$ cat config.mk
export PLATFORM = asap7
export DESIGN_NAME = mem_arbiter
export DESIGN_NICKNAME = d
export VERILOG_FILES = /design/src/rtl/mem_arbiter.sv
export SDC_FILE = /design/constraint.sdc
export NUM_CORES = 1
export LEC_CHECK = 0
export ABC_AREA = 1
export BUFFER_PORTS_ARGS = -buffer_cell BUFx2_ASAP7_75t_R
export CORE_MARGIN = 1.2
export CORE_UTILIZATION = 35
export CORNER = BC
export DETAILED_ROUTE_END_ITERATION = 6
export GPL_TIMING_DRIVEN = 0
export PLACE_DENSITY = 0.86
export SETUP_SLACK_MARGIN = 30.0
export SYNTH_ARGS = -nofsm -noshare
export SYNTH_HDL_FRONTEND = slang
export SYNTH_SLANG_ARGS = --single-unit
export TNS_END_PERCENT = 100
$ cat constraint.sdc
# times in ps, capacitances in fF
create_clock -name clk -period 290 [get_ports clk]
set_clock_uncertainty 10 [all_clocks]
set_input_delay 14.5 -clock clk [delete_from_list [all_inputs] [get_ports clk]]
set_output_delay 14.5 -clock clk [all_outputs]
set_load 1 [all_outputs]
$ cat src/rtl/mem_arbiter.sv
// Purpose: share one single-port synchronous memory between an instruction-fetch port and a data port.
// Latency: grant is combinational in the request cycle; rvalid/rdata follow exactly one cycle later.
// Backpressure: requesters hold req/addr/we/wdata until gnt; data wins unless a fetch has waited MAX_DATA_STREAK grants.
module mem_arbiter #(
    parameter int ADDR_WIDTH      = 10,
    parameter int DATA_WIDTH      = 32,
    parameter int MAX_DATA_STREAK = 4    // legal range 1..15, must fit the 4-bit streak counter
) (
    input  logic                  clk,
    input  logic                  reset,
    input  logic                  i_req,
    input  logic [ADDR_WIDTH-1:0] i_addr,
    output logic                  i_gnt,
    output logic                  i_rvalid,
    output logic [DATA_WIDTH-1:0] i_rdata,
    input  logic                  d_req,
    input  logic                  d_we,
    input  logic [ADDR_WIDTH-1:0] d_addr,
    input  logic [DATA_WIDTH-1:0] d_wdata,
    output logic                  d_gnt,
    output logic                  d_rvalid,
    output logic [DATA_WIDTH-1:0] d_rdata,
    output logic                  mem_en,
    output logic                  mem_we,
    output logic [ADDR_WIDTH-1:0] mem_addr,
    output logic [DATA_WIDTH-1:0] mem_wdata,
    input  logic [DATA_WIDTH-1:0] mem_rdata
);

    // Owner of the access issued last cycle; decides which port the memory word belongs to.
    typedef enum logic [1:0] {
        OWN_NONE  = 2'd0,
        OWN_FETCH = 2'd1,
        OWN_LOAD  = 2'd2,
        OWN_STORE = 2'd3
    } owner_t;

    localparam logic [3:0] STREAK_MAX = 4'(MAX_DATA_STREAK);

    logic [3:0] streak;
    owner_t     owner;
    logic       fetch_wins;

    // Arbitration: data first, except a waiting fetch that has sat through STREAK_MAX data grants.
    // Everything is forced quiet while reset is high so no access escapes during reset.
    always_comb begin
        fetch_wins = i_req && (!d_req || (streak == STREAK_MAX));
        i_gnt      = !reset && fetch_wins;
        d_gnt      = !reset && d_req && !fetch_wins;
        mem_en     = i_gnt || d_gnt;
        mem_we     = d_gnt && d_we;
        mem_addr   = '0;
        mem_wdata  = '0;
        if (i_gnt) begin
            mem_addr = i_addr;
        end else if (d_gnt) begin
            mem_addr  = d_addr;
            mem_wdata = d_wdata;
        end
    end

    // Response steering: route the memory word to last cycle's owner, zero otherwise.
    // Reset gates the responses so an access granted just before reset never completes.
    always_comb begin
        i_rvalid = !reset && (owner == OWN_FETCH);
        d_rvalid = !reset && ((owner == OWN_LOAD) || (owner == OWN_STORE));
        i_rdata  = i_rvalid ? mem_rdata : '0;
        d_rdata  = (!reset && (owner == OWN_LOAD)) ? mem_rdata : '0;
    end

    // Streak counter: counts data grants that overtook a waiting fetch, saturating at the limit.
    always_ff @(posedge clk) begin
        if (reset) begin
            streak <= '0;
        end else if (!i_req || i_gnt) begin
            streak <= '0;
        end else if (d_gnt && (streak != STREAK_MAX)) begin
            streak <= streak + 4'd1;
        end
    end

    // One-entry response tracker: remembers who owns the access issued this cycle.
    always_ff @(posedge clk) begin
        if (reset) begin
            owner <= OWN_NONE;
        end else if (i_gnt) begin
            owner <= OWN_FETCH;
        end else if (d_gnt) begin
            owner <= d_we ? OWN_STORE : OWN_LOAD;
        end else begin
            owner <= OWN_NONE;
        end
    end

endmodule

After elaboration in Yosys (flattened, before gate mapping)
Index checks and enable logic that the tools add are counted.

Register bits after elaboration: 6. Input bits: 89. Word-level logic and storage cells: 38.

Add/subtract/negate cells: 1. Eq/ne operators: 5. Mux-type cells: 9. Bitwise gates (word level): 1. Reductions and logical operators: 19.

Operators with widths (number): 2-to-1 mux 32 bit (4); 2-to-1 mux 10 bit (2); logical AND 1 bit (9); adder 4 x 1 -> 4 bit (second input constant) (1); equality test 2 bit (second input constant) (2); equality test 4 x 3 -> 1 bit (second input constant) (1); logical NOT 1 bit (4); logical OR 1 bit (4); != test 4 x 3 -> 1 bit (second input constant) (1); 2-to-1 mux 1 bit (3); OR reduction 3 bit (1); equality test 2 x 1 -> 1 bit (second input constant) (1); OR reduction 2 bit (1); NOT 1 bit (1).

Depth between registers and ports, before layout
Gate-level depths: netlist of run 1.

Word-level depth: 7. Depth in mapped cells: 7.

Worst setup path after synthesis of run 1
No wires, ideal clock.

Path kind: reg2out. Start: reg streak[0]. End: out mem_wdata[10]. Arrival time: 141.8 ps. Data required time: 265.5 ps. Slack: 123.7 ps. Stages on the path, launching flop included: 6. Path buffers: 1. Cells stage by stage: DFFHQNx1 > NAND2x2 > NOR2x2 > AOI21x1 > BUFx3 > AND2x2.

Cells in the longest elaborated chain, start to end: 7. Elaborated cells between the ends (all ways): 8.

RTL lines: start, declared (line 40) `logic [3:0] streak;`; start signal, assigned (line 78) `streak <= streak + 4'd1;`; equality test 4 x 3 -> 1 bit * (line 47) `fetch_wins = i_req && (!d_req || (streak == STREAK_MAX));`; logical OR 1 bit * (line 47); logical AND 1 bit * (line 47); logical NOT 1 bit (line 49) `d_gnt = !reset && d_req && !fetch_wins;`; logical AND 1 bit (line 49); 2-to-1 mux 32 bit (line 56) `end else if (d_gnt) begin`; 2-to-1 mux 32 bit * (line 54) `if (i_gnt) begin`; end, declared (line 26) `output logic [DATA_WIDTH-1:0] mem_wdata,`.

Every way passes the cells marked *; elsewhere a longest branch is shown, timed or not.

Worst setup path after layout of run 1
Start: reg streak[0]. End: out mem_wdata[16].

Same word-level chain as after synthesis.

==> results.md, run 1 <==
* Fin cells at 432
* Number of synthesized register bits at 6
* Comb pwr share at 63.6%
* ANT nets after route at 0
* Storage element area at 1.75 sq um
* Cts bufs inserted at 3
* Hold Path Class: input port to flip-flop
* Crit path cell chain: NAND2x2 -> NOR2x2 -> AOI21x1 -> BUFx3 -> AND2x2 -> BUFx2
* Clk sink count at 6
* Area added between synthesis and finish at 93.4%
* Primary FF master, synth: DFFHQNx1
* Critical path's slowest cell: DFFHQNx1
* Initial DRC count at 12
* Footprint of the multi-input gates at 14.2 sq um
* Sw power at 0.0551 mW
* Vias at 2333
* Post-DP HPWL at 703 um
* Root buf cell: BUFx2
* Fin crit period at 218 ps
* Fillers at 290
* Yosys cell types at 20
* Synth Area per Inst at 0.0992 sq um
* CTS H-tree lvls at 1
* Post-cts resize count at 0
* Sw frac at 34.7%
* CP peak stage delay at 47 ps
* RSZ-0062 raised after global routing: false
* Port bufs at 200
* Initial core utilization at 37.0%
* Pins Over Slew Limit at 0
* Syn Inst Count at 177
* Detailed Routing Iterations Pass 1 at 2
* Worst setup EP type: primary output
* Clock Pin Slew Worst Setup and Hold Paths at 9 ps
* First-pass GRT wire length at 1140 um
* TritonCTS clock tree: built
* # nets final at 473
* Share of layout cells above drive strength 1 at 76.2%
* Number of global-route vias before repair at 2316
* Chip Height at 9.48 um
* Setup violations, final at 0
* Ant. Diodes at 0
* Ys async rst share at 0%
* Final WL at 765 um
* Gr usage total at 9.90%
* Vias per cell at 5.40
* CORE AREA at 47.4 sq um
* Status: complete, no violations
* Maximum VDD drop at 1.50 mV
* Worst Path Max Fanout at 10
* Startpoint Class: flip-flop
* Routed len/inst at 1.77 um
* Post-Synthesis Net Count at 266
* Critical setup path kind: flip-flop to primary output
* Power per cell area at 4670 nW/um^2
* Internal at 0.104 mW
* Reg power frac at 21.1%
* Leak at 24.1 nW
* Total I/O pin count at 201
* Number of synthesis warnings at 1
* CTS Hold Bufs at 2
* Postcts setup bufs at 0
* Row cnt at 25
* Max-cap viol count at 0
* Die area at 89.9 sq um
* Mapped cell area at 17.6 sq um
* Cells after DPL at 427
* WP data arrival at 194 ps
* Share of the yosys chip area belonging to registers at 9.97%
* Worst skew pair latency at 26 ps
* Final worst path period share at 75.2%
* Clock buffer depth at 2
* Final GP Congestion at 0.545
* Clock share of power at 15.3%
* Critical Path RT at 266 ps
* Fin. Hold Viols at 0
* Actual slew at the worst max-slew pin at 61.3 ps
* Slew HR at 80.9%
* Total gr overflow at 0
* Die X at 9.48 um
* DRC at 0
* Maximum clock rate at 4.58 GHz
* Largest net degree at the start of global routing at 12
* Setup tns final at 0 ps
[through the flow]
stage	cell area [sq um]	total power [mW]	hold slack [ps]	utilization (%)	setup slack (ps)
floorplan	17.6	0.0783	5.17	-	124
global placement	33.6	0.134	23.3	70.9	102
detailed placement	33.6	0.135	23.5	70.9	100
CTS	34.0	0.160	7.21	71.7	72.0
global route	34.0	0.166	9.12	71.7	62.7
finish	34.0	0.159	8.46	71.7	71.9
[state kept, by name (all words and copies together) (netlist names)]
signal  flops
streak      4
owner       2
[final cells by class]
cell class,count,area share [%]
buffer,15,3.69
inverter,7,0.945
clock buffer,3,0.644
timing repair buffer,202,43.4
tap,50,4.29
multi-input combinational,149,41.9
sequential,6,5.15
[cells by family (layout without fill, tap and decap cells)]
| group | Yosys count | in the layout | share of synthesized area, % |
|---|---|---|---|
| flops | 6 | 6 | 9.97 |
| xor+xnor | 2 | 2 | 1.83 |
| buf+inv | 22 | 227 | 8.97 |
| simple gates | 144 | 144 | 77.4 |
| compound gates | 3 | 3 | 1.83 |
[cell usage in the layout (no fill, tap or decap)]
cell type  count
NAND2x1       26
AO21x1         1
NAND2x2        2
AND3x1        33
AOI21x1        1
INVx1          6
BUFx3          3
BUFx6f         1
INVx2          1
AND4x1         1
NAND3x1       11
NOR2x1         5
BUFx2        215
XOR2x2         1
OAI21x1        1
XNOR2x2        1
NOR2x2         1
AND2x2        65
BUFx4f         1
DFFHQNx1       6
[power by group through the flow]
stage	Clock (mW)	Sequential, mW	Combinational (mW)
2_1_floorplan	0	0.0341	0.0442
3_3_place_gp	0	0.0342	0.100
3_5_place_dp	0	0.0342	0.101
4_1_cts	0.0247	0.0335	0.102
5_1_grt	0.0264	0.0335	0.106
6_report	0.0243	0.0334	0.101
[synth_stat cells, types with 2 or more instances]
cell / number / share of area (%)
INVx1: 6 / 1.5
NAND3x1: 11 / 10
NAND2x2: 2 / 1.7
BUFx3: 3 / 1.5
NAND2x1: 26 / 13
NOR2x1: 5 / 2.5
AND2x2: 65 / 32
DFFHQNx1: 6 / 10
BUFx2: 10 / 4.2
AND3x1: 33 / 16
[worst paths after layout]
check / start / to / slack, ps / cells after the start
worst max-delay path: streak[0] / mem_wdata[16] / 72 / 6
worst min-delay path: d_we / owner[0] / 8 / 4
worst max register to register: streak[0] / owner[1] / 133 / 4
worst min register to register: streak[0] / streak[0] / 36 / 1
[worst max-delay path: cells and delay by family (launching register included)]
family	cells	cell delay [ps]
AND/OR/NAND/NOR	3	46
flip-flops	1	47
AO/OA/AOI/OAI	1	31
buffers and inverters	2	41
[metal layers]
| metal | GRT usage, % | wire length (um) | vias to the layer above |
|---|---|---|---|
| M1 | - | - | 968 |
| M2 | 18.0 | 226 | 1001 |
| M3 | 19.0 | 314 | 243 |
| M4 | 4.66 | 112 | 121 |
| M5 | 7.12 | 112 | 0 |
| M6 | 0 | 0 | 0 |
| M7 | 0 | 0 | - |
Note: power is estimated with default switching activity, not from simulation.
==> run 2, diff against run 1 <==
- CORE_UTILIZATION: 35 -> 29
- PLACE_DENSITY: 0.86 -> 0.76
- clock period: 290 -> 190 ps (I/O delays scaled with it)
==> run 2 against run 1 <==
  * The flow now finishes with violations (setup timing)
  * Final cell count is 4.9% higher
  * Register-to-register slack worse by 110 ps
  * Critical path type unchanged
  * Total power is 82% higher
  * Critical path depth is 3 higher
  * Global-route usage is 0.92 points lower
  * Sequential cell count stayed put
  * Routed wire length is 8.9% higher
  * Clock-buffer cell count stayed put
==> results.md, run 2 (synthesis results as in run 1) <==
* Status: finished with violations (was complete, no violations)
* Failing checks: setup timing
* Port bufs at 200 (unchanged)
* Critical setup path kind: flip-flop to primary output (unchanged)
* Maximum clock rate at 5.05 GHz
* Worst setup margin at -7.86 ps (was 71.9 ps)
* Internal at 0.192 mW (was 0.104 mW)
* WHS Path Cells at 3 (was 4)
* WP data arrival at 178 ps (was 194 ps)
* TritonCTS clock tree: built (unchanged)
* Worst Path Max Fanout at 5 (was 10)
* Commonest non-fill, non-tap cell in the layout: BUFx2 (unchanged)
* Die X at 10.2 um (was 9.48 um)
* First-pass GRT wire length at 1190 um (was 1140 um)
* DRC at 0 (unchanged)
* Clock buffer depth at 2 (unchanged)
* # nets final at 488 (was 473)
* Final GP Congestion at 0.558 (was 0.545)
* Sw frac at 33.8% (was 34.7%)
* Detailed Routing Iterations Pass 1 at 3 (was 2)
* Reg2reg end: owner[0] (was owner[1])
* Regs by FF count: streak x4, owner x2 (unchanged)
* Hold path endpoint: streak[0] (was owner[0])
* Post-DP HPWL at 694 um (was 703 um)
* Fin. Hold Viols at 0 (unchanged)
* Cts bufs inserted at 3 (unchanged)
* Max-cap viol count at 0 (unchanged)
* Final worst path period share at 104%
* Final core utilization at 68.9% (was 71.7%)
* Comb pwr share at 69.3% (was 63.6%)
* Top reg by flops: streak (unchanged)
* RSZ-0062 raised after global routing: true (was false)
* Critical path's slowest cell: DFFHQNx1 (unchanged)
* Largest net degree at the start of global routing at 11 (was 12)
* Clock Pin Slew Worst Setup and Hold Paths at 10 ps (was 9 ps)
* CP top delay family: buffers and inverters (was flip-flops)
* Vias at 2463 (was 2333)
* Final WL at 833 um (was 765 um)
* Pins Over Slew Limit at 0 (unchanged)
* ANT nets after route at 0 (unchanged)
* Initial DRC count at 35 (was 12)
* CORE AREA at 58.4 sq um (was 47.4 sq um)
* Area added between synthesis and finish at 129% (was 93.4%)
* Fin crit period at 198 ps
* Setup violations, final at 43 (was 0)
* Number of global-route vias before repair at 2453 (was 2316)
* Buf/Inv on CP at 4 (was 2)
* Worst setup EP type: primary output (unchanged)
* Worst reg2reg path depth at 8 (was 4)
* Worst r2r src: streak[0] (unchanged)
* Critical Path RT at 171 ps (was 266 ps)
* Ant. Diodes at 0 (unchanged)
* Die area at 104 sq um (was 89.9 sq um)
* Reg power frac at 17.4% (was 21.1%)
* Maximum VDD drop at 2.27 mV (was 1.50 mV)
* Gr usage total at 8.98% (was 9.90%)
* Crit path cell chain: INVx2 -> NAND2x2 -> NOR2x2 -> AOI21x1 -> BUFx3 -> BUFx6f -> NAND2x1 -> NAND2x1 -> BUFx3 (was NAND2x2 -> NOR2x2 -> AOI21x1 -> BUFx3 -> AND2x2 -> BUFx2)
* Vias per cell at 5.44 (was 5.40)
* Row cnt at 28 (was 25)
* Chip Height at 10.2 um (was 9.48 um)
* Slew HR at 88.1% (was 80.9%)
* Total gr overflow at 0 (unchanged)
* CP peak stage delay at 41 ps (was 47 ps)
* Total I/O pin count at 201 (unchanged)
* Worst skew pair latency at 27 ps (was 26 ps)
* Share of layout cells above drive strength 1 at 78.6% (was 76.2%)
* Sw power at 0.0978 mW (was 0.0551 mW)
* Startpoint Class: flip-flop (unchanged)
* Power per cell area at 7200 nW/um^2 (was 4670 nW/um^2)
* Actual slew at the worst max-slew pin at 38.0 ps (was 61.3 ps)
* Leak at 32.4 nW (was 24.1 nW)
* Routed len/inst at 1.84 um (was 1.77 um)
* Min-delay src: d_req (was d_we)
* Flip-flop count of the largest register after layout at 4 (unchanged)
* Setup tns final at -247 ps (was 0 ps)
* Clock share of power at 13.3% (was 15.3%)
* Leading cell types in the layout, fill and taps excluded: 165 x BUFx2, 42 x AND2x2, 33 x BUFx6f (was 215 x BUFx2, 65 x AND2x2, 33 x AND3x1)
* Hold Path Class: input port to flip-flop (unchanged)
* CTS H-tree lvls at 1 (unchanged)
* Initial core utilization at 30.1% (was 37.0%)
* Reg2Reg Setup Slack at 20 ps (was 133 ps)
* Clk sink count at 6 (unchanged)
* Root buf cell: BUFx2 (unchanged)
==> run 2: changes by cell type in the layout (fill, tap and decap cells not counted), sizes merged <==
cell  change
BUF      +15
==> run 2: worst max path at each step <==
| stage | start | end | cells after the start |
|---|---|---|---|
| finish | streak[2] | mem_addr[8] | 9 |
| global route | streak[2] | mem_addr[2] | 9 |
| CTS | streak[2] | mem_addr[7] | 9 |
| detailed placement | streak[0] | mem_wdata[19] | 6 |
| global placement | streak[2] | mem_wdata[21] | 7 |
| floorplan | streak[2] | mem_wdata[10] | 6 |
==> run 2: per-stage QoR <==
| step | power [mW] | instances | instance area, sq um | worst slack (ps) | hold slack, ps |
|---|---|---|---|---|---|
| 2_1_floorplan | 0.120 | 177 | 17.6 | 29.0 | 0.173 |
| 3_3_place_gp | 0.205 | 433 | 33.8 | 7.60 | 18.7 |
| 3_5_place_dp | 0.206 | 433 | 33.8 | 6.95 | 19.1 |
| 4_1_cts | 0.281 | 448 | 38.8 | -8.71 | 2.07 |
| 5_1_grt | 0.300 | 453 | 40.2 | -14.6 | 3.77 |
| 6_report | 0.290 | 453 | 40.2 | -7.86 | 3.76 |
==> run 2: final cells by class <==
class	count	area (sq um)
clock buffer	3	0.219
multi-input combinational	149	15.8
sequential	6	1.75
timing repair buffer	217	18.4
fill	343	18.2
buffer	15	2.10
inverter	7	0.335
tap	56	1.63
==> run 2: worst min-delay path, stage by stage <==
cell    delay (ps)
BUFx2           10
BUFx2           17
AND4x1          14
==> run 2: repair_timing <==
action	in CTS	in global routing
gates cloned	3	0
resized for setup	110	21
hold buffers	2	0
endpoints found under the hold margin	2	0
pin swaps	4	6
setup buffers	7	5
endpoints found under the setup margin	106	107
==> run 2: layer usage <==
metal  track usage (%)  wire length, um
M2                16.8              248
M3                17.0              344
M4                5.13              133
M5                5.33              107
M6                   0                0
M7                   0                0
==> run 2: power by group through the flow <==
stage | clock network, mW | logic [mW] | registers (mW)
CTS | 0.0390 | 0.192 | 0.0503
detailed placement | 0 | 0.154 | 0.0522
global route | 0.0415 | 0.209 | 0.0503
global placement | 0 | 0.153 | 0.0522
finish | 0.0386 | 0.201 | 0.0502
floorplan | 0 | 0.0676 | 0.0520
==> run 3, diff against run 2 <==
- PLACE_DENSITY: 0.76 -> 0.81
- clock period: 190 -> 160 ps (I/O delays scaled with it)
==> run 3 against run 2 <==
  * The flow still finishes with violations (setup timing)
  * Critical path type unchanged
  * Largest power group unchanged
  * Routed wire length down 5.4%
  * Combinational power grew 3%
  * Global-route usage decreased by 0.44 points
  * First-iteration DRC count down 20%
  * Non-clock buffer count rose by 6
  * Largest cell class unchanged
==> results.md, run 3 (synthesis results as in run 1) <==
* Status: finished with violations (unchanged)
* Failing checks: setup timing (unchanged)
* TritonCTS clock tree: built (unchanged)
* Min-delay src: d_req (unchanged)
* Vias per cell at 5.30 (was 5.44)
* Area added between synthesis and finish at 112% (was 129%)
* Initial DRC count at 28 (was 35)
* Commonest non-fill, non-tap cell in the layout: BUFx2 (unchanged)
* Reg2reg end: owner[0] (unchanged)
* Crit path launch: streak[2] (unchanged)
* Top reg by flops: streak (unchanged)
* Row cnt at 28 (unchanged)
* Total I/O pin count at 201 (unchanged)
* Pins Over Slew Limit at 0 (unchanged)
* Leak at 28.0 nW (was 32.4 nW)
* Total gr overflow at 0 (unchanged)
* ANT nets after route at 0 (unchanged)
* Die area at 104 sq um (unchanged)
* Slew HR at 87.8% (was 88.1%)
* Routed len/inst at 1.72 um (was 1.84 um)
* Regs by FF count: streak x4, owner x2 (unchanged)
* Root buf cell: BUFx2 (unchanged)
* Share of layout cells above drive strength 1 at 78.9% (was 78.6%)
* Post-DP HPWL at 691 um (was 694 um)
* RSZ-0062 raised after global routing: true (unchanged)
* WP data arrival at 175 ps (was 178 ps)
* DRC at 0 (unchanged)
* Leading cell types in the layout, fill and taps excluded: 189 x BUFx2, 64 x AND2x2, 37 x BUFx3 (was 165 x BUFx2, 42 x AND2x2, 33 x BUFx6f)
* Fin crit period at 193 ps
* Reg2Reg Setup Slack at 6 ps (was 20 ps)
* Sw frac at 34.1% (was 33.8%)
* Sw power at 0.107 mW (was 0.0978 mW)
* CP most frequent cell: BUFx6f
* Port bufs at 200 (unchanged)
* Worst skew pair latency at 26 ps (was 27 ps)
* Hold WS at 1.86 ps (was 3.76 ps)
* Final worst path period share at 120%
* Clock buffer depth at 2 (unchanged)
* Setup violations, final at 101 (was 43)
* Die X at 10.2 um (unchanged)
* Vias at 2434 (was 2463)
* Final GP Congestion at 0.592 (was 0.558)
* Ant. Diodes at 0 (unchanged)
* Maximum VDD drop at 2.24 mV (was 2.27 mV)
* Clock share of power at 14.5% (was 13.3%)
* CP peak stage delay at 42 ps (was 41 ps)
* Fin cells at 459 (was 453)
* Fin. Hold Viols at 0 (unchanged)
* Chip Height at 10.2 um (unchanged)
* Initial core utilization at 30.1% (unchanged)
* # nets final at 494 (was 488)
* Total power at 0.313 mW (was 0.290 mW)
* Hold Path Class: input port to flip-flop (unchanged)
* Final WL at 788 um (was 833 um)
* Critical path's slowest cell: DFFHQNx1 (unchanged)
* GR Util M2 at 14.5% (was 16.8%)
* Hold path endpoint: streak[0] (unchanged)
* First-pass GRT wire length at 1150 um (was 1190 um)
* Actual slew at the worst max-slew pin at 39.1 ps (was 38.0 ps)
* Fillers at 348 (was 343)
* GRT M4 Usage at 5.33% (was 5.13%)
* Critical Path RT at 142 ps (was 171 ps)
* Power per cell area at 8400 nW/um^2 (was 7200 nW/um^2)
* Worst r2r src: streak[2] (was streak[0])
* Startpoint Class: flip-flop (unchanged)
* Worst reg2reg path depth at 8 (unchanged)
* Cts bufs inserted at 3 (unchanged)
* Worst Path Max Fanout at 11 (was 5)
* Worst setup margin at -32.6 ps (was -7.86 ps)
* CTS H-tree lvls at 1 (unchanged)
* Comb pwr share at 66.4% (was 69.3%)
* Largest net degree at the start of global routing at 12 (was 11)
* Worst setup EP type: primary output (unchanged)
* Critical setup path kind: flip-flop to primary output (unchanged)
* Busiest grt layer: M3 (unchanged)
* Cells after DPL at 433 (unchanged)
* CORE AREA at 58.4 sq um (unchanged)
* Maximum clock rate at 5.19 GHz
* Number of global-route vias before repair at 2481 (was 2453)
* WHS Path Cells at 3 (unchanged)
* Max-cap viol count at 0 (unchanged)
* Flip-flop count of the largest register after layout at 4 (unchanged)
* Detailed Routing Iterations Pass 1 at 4 (was 3)
* Gr usage total at 8.54% (was 8.98%)
* Reg power frac at 19.1% (was 17.4%)
* Clock Pin Slew Worst Setup and Hold Paths at 9 ps (was 10 ps)
* Internal at 0.206 mW (was 0.192 mW)
* GRT M3 Usage at 17.6% (was 17.0%)
* Crit path cell chain: INVx2 -> NAND2x2 -> NOR2x2 -> AOI21x1 -> BUFx6f -> BUFx6f -> AND2x2 -> BUFx2 (was INVx2 -> NAND2x2 -> NOR2x2 -> AOI21x1 -> BUFx3 -> BUFx6f -> NAND2x1 -> NAND2x1 -> BUFx3)
* Clk sink count at 6 (unchanged)
-- run 3: cell count changes in the layout (fill, tap and decap cells not counted), sizes merged --
| cell | delta |
|---|---|
| BUF | +6 |
-- run 3: area by class of cell --
type | instances | area, sq um | share of cell area [%]
tap | 56 | 1.63 | 4.38
clock buffer | 3 | 0.219 | 0.587
buffer | 15 | 1.87 | 5.01
multi-input combinational | 149 | 14.5 | 39.0
inverter | 7 | 0.335 | 0.899
sequential | 6 | 1.75 | 4.69
timing repair buffer | 223 | 16.9 | 45.4
-- run 3: worst max path at each step --
stage / to / slack (ps)
4_1_cts: mem_addr[4] / -33
2_1_floorplan: mem_wdata[10] / 0.5
3_3_place_gp: mem_addr[4] / -24
5_1_grt: mem_addr[4] / -39
6_report: mem_wdata[25] / -33
3_5_place_dp: mem_addr[4] / -24
-- run 3: per-layer routing --
layer / share of wire (%) / wire, um
M7: 0 / 0
M6: 0 / 0
M3: 43 / 339
M4: 16 / 129
M5: 11 / 88
M2: 29 / 230
-- run 3: through the flow --
| stage | worst slack [ps] | area (sq um) | utilization (%) | setup TNS [ps] |
|---|---|---|---|---|
| 2_1_floorplan | 0.464 | 17.8 | - | 0 |
| 3_3_place_gp | -24.0 | 34.0 | 58.2 | -867 |
| 3_5_place_dp | -24.0 | 34.0 | 58.2 | -880 |
| 4_1_cts | -32.6 | 37.1 | 63.6 | -1654 |
| 5_1_grt | -39.4 | 37.3 | 63.9 | -2232 |
| 6_report | -32.6 | 37.3 | 63.9 | -1623 |
-- run 3: power groups by stage --
stage	Sequential [mW]	Clock, mW	Combinational [mW]
2_1_floorplan	0.0617	0	0.0820
3_3_place_gp	0.0620	0	0.183
3_5_place_dp	0.0620	0	0.185
4_1_cts	0.0597	0.0456	0.209
5_1_grt	0.0599	0.0470	0.217
6_report	0.0597	0.0453	0.208
-- run 3: what timing repair did --
action	CTS	global route
gates resized for setup	45	1
endpoints found under the setup margin	118	118
setup buffers	15	1
hold buffers	3	1
pin swaps	9	5
endpoints found under the hold margin	2	1
cloned	3	0
-- run 3: worst max-delay path, delay by kind of cell (launching register included) --
family          cells  cell delay (ps)
buf+inv             4               57
simple gates        3               36
compound gates      1               10
flops               1               42
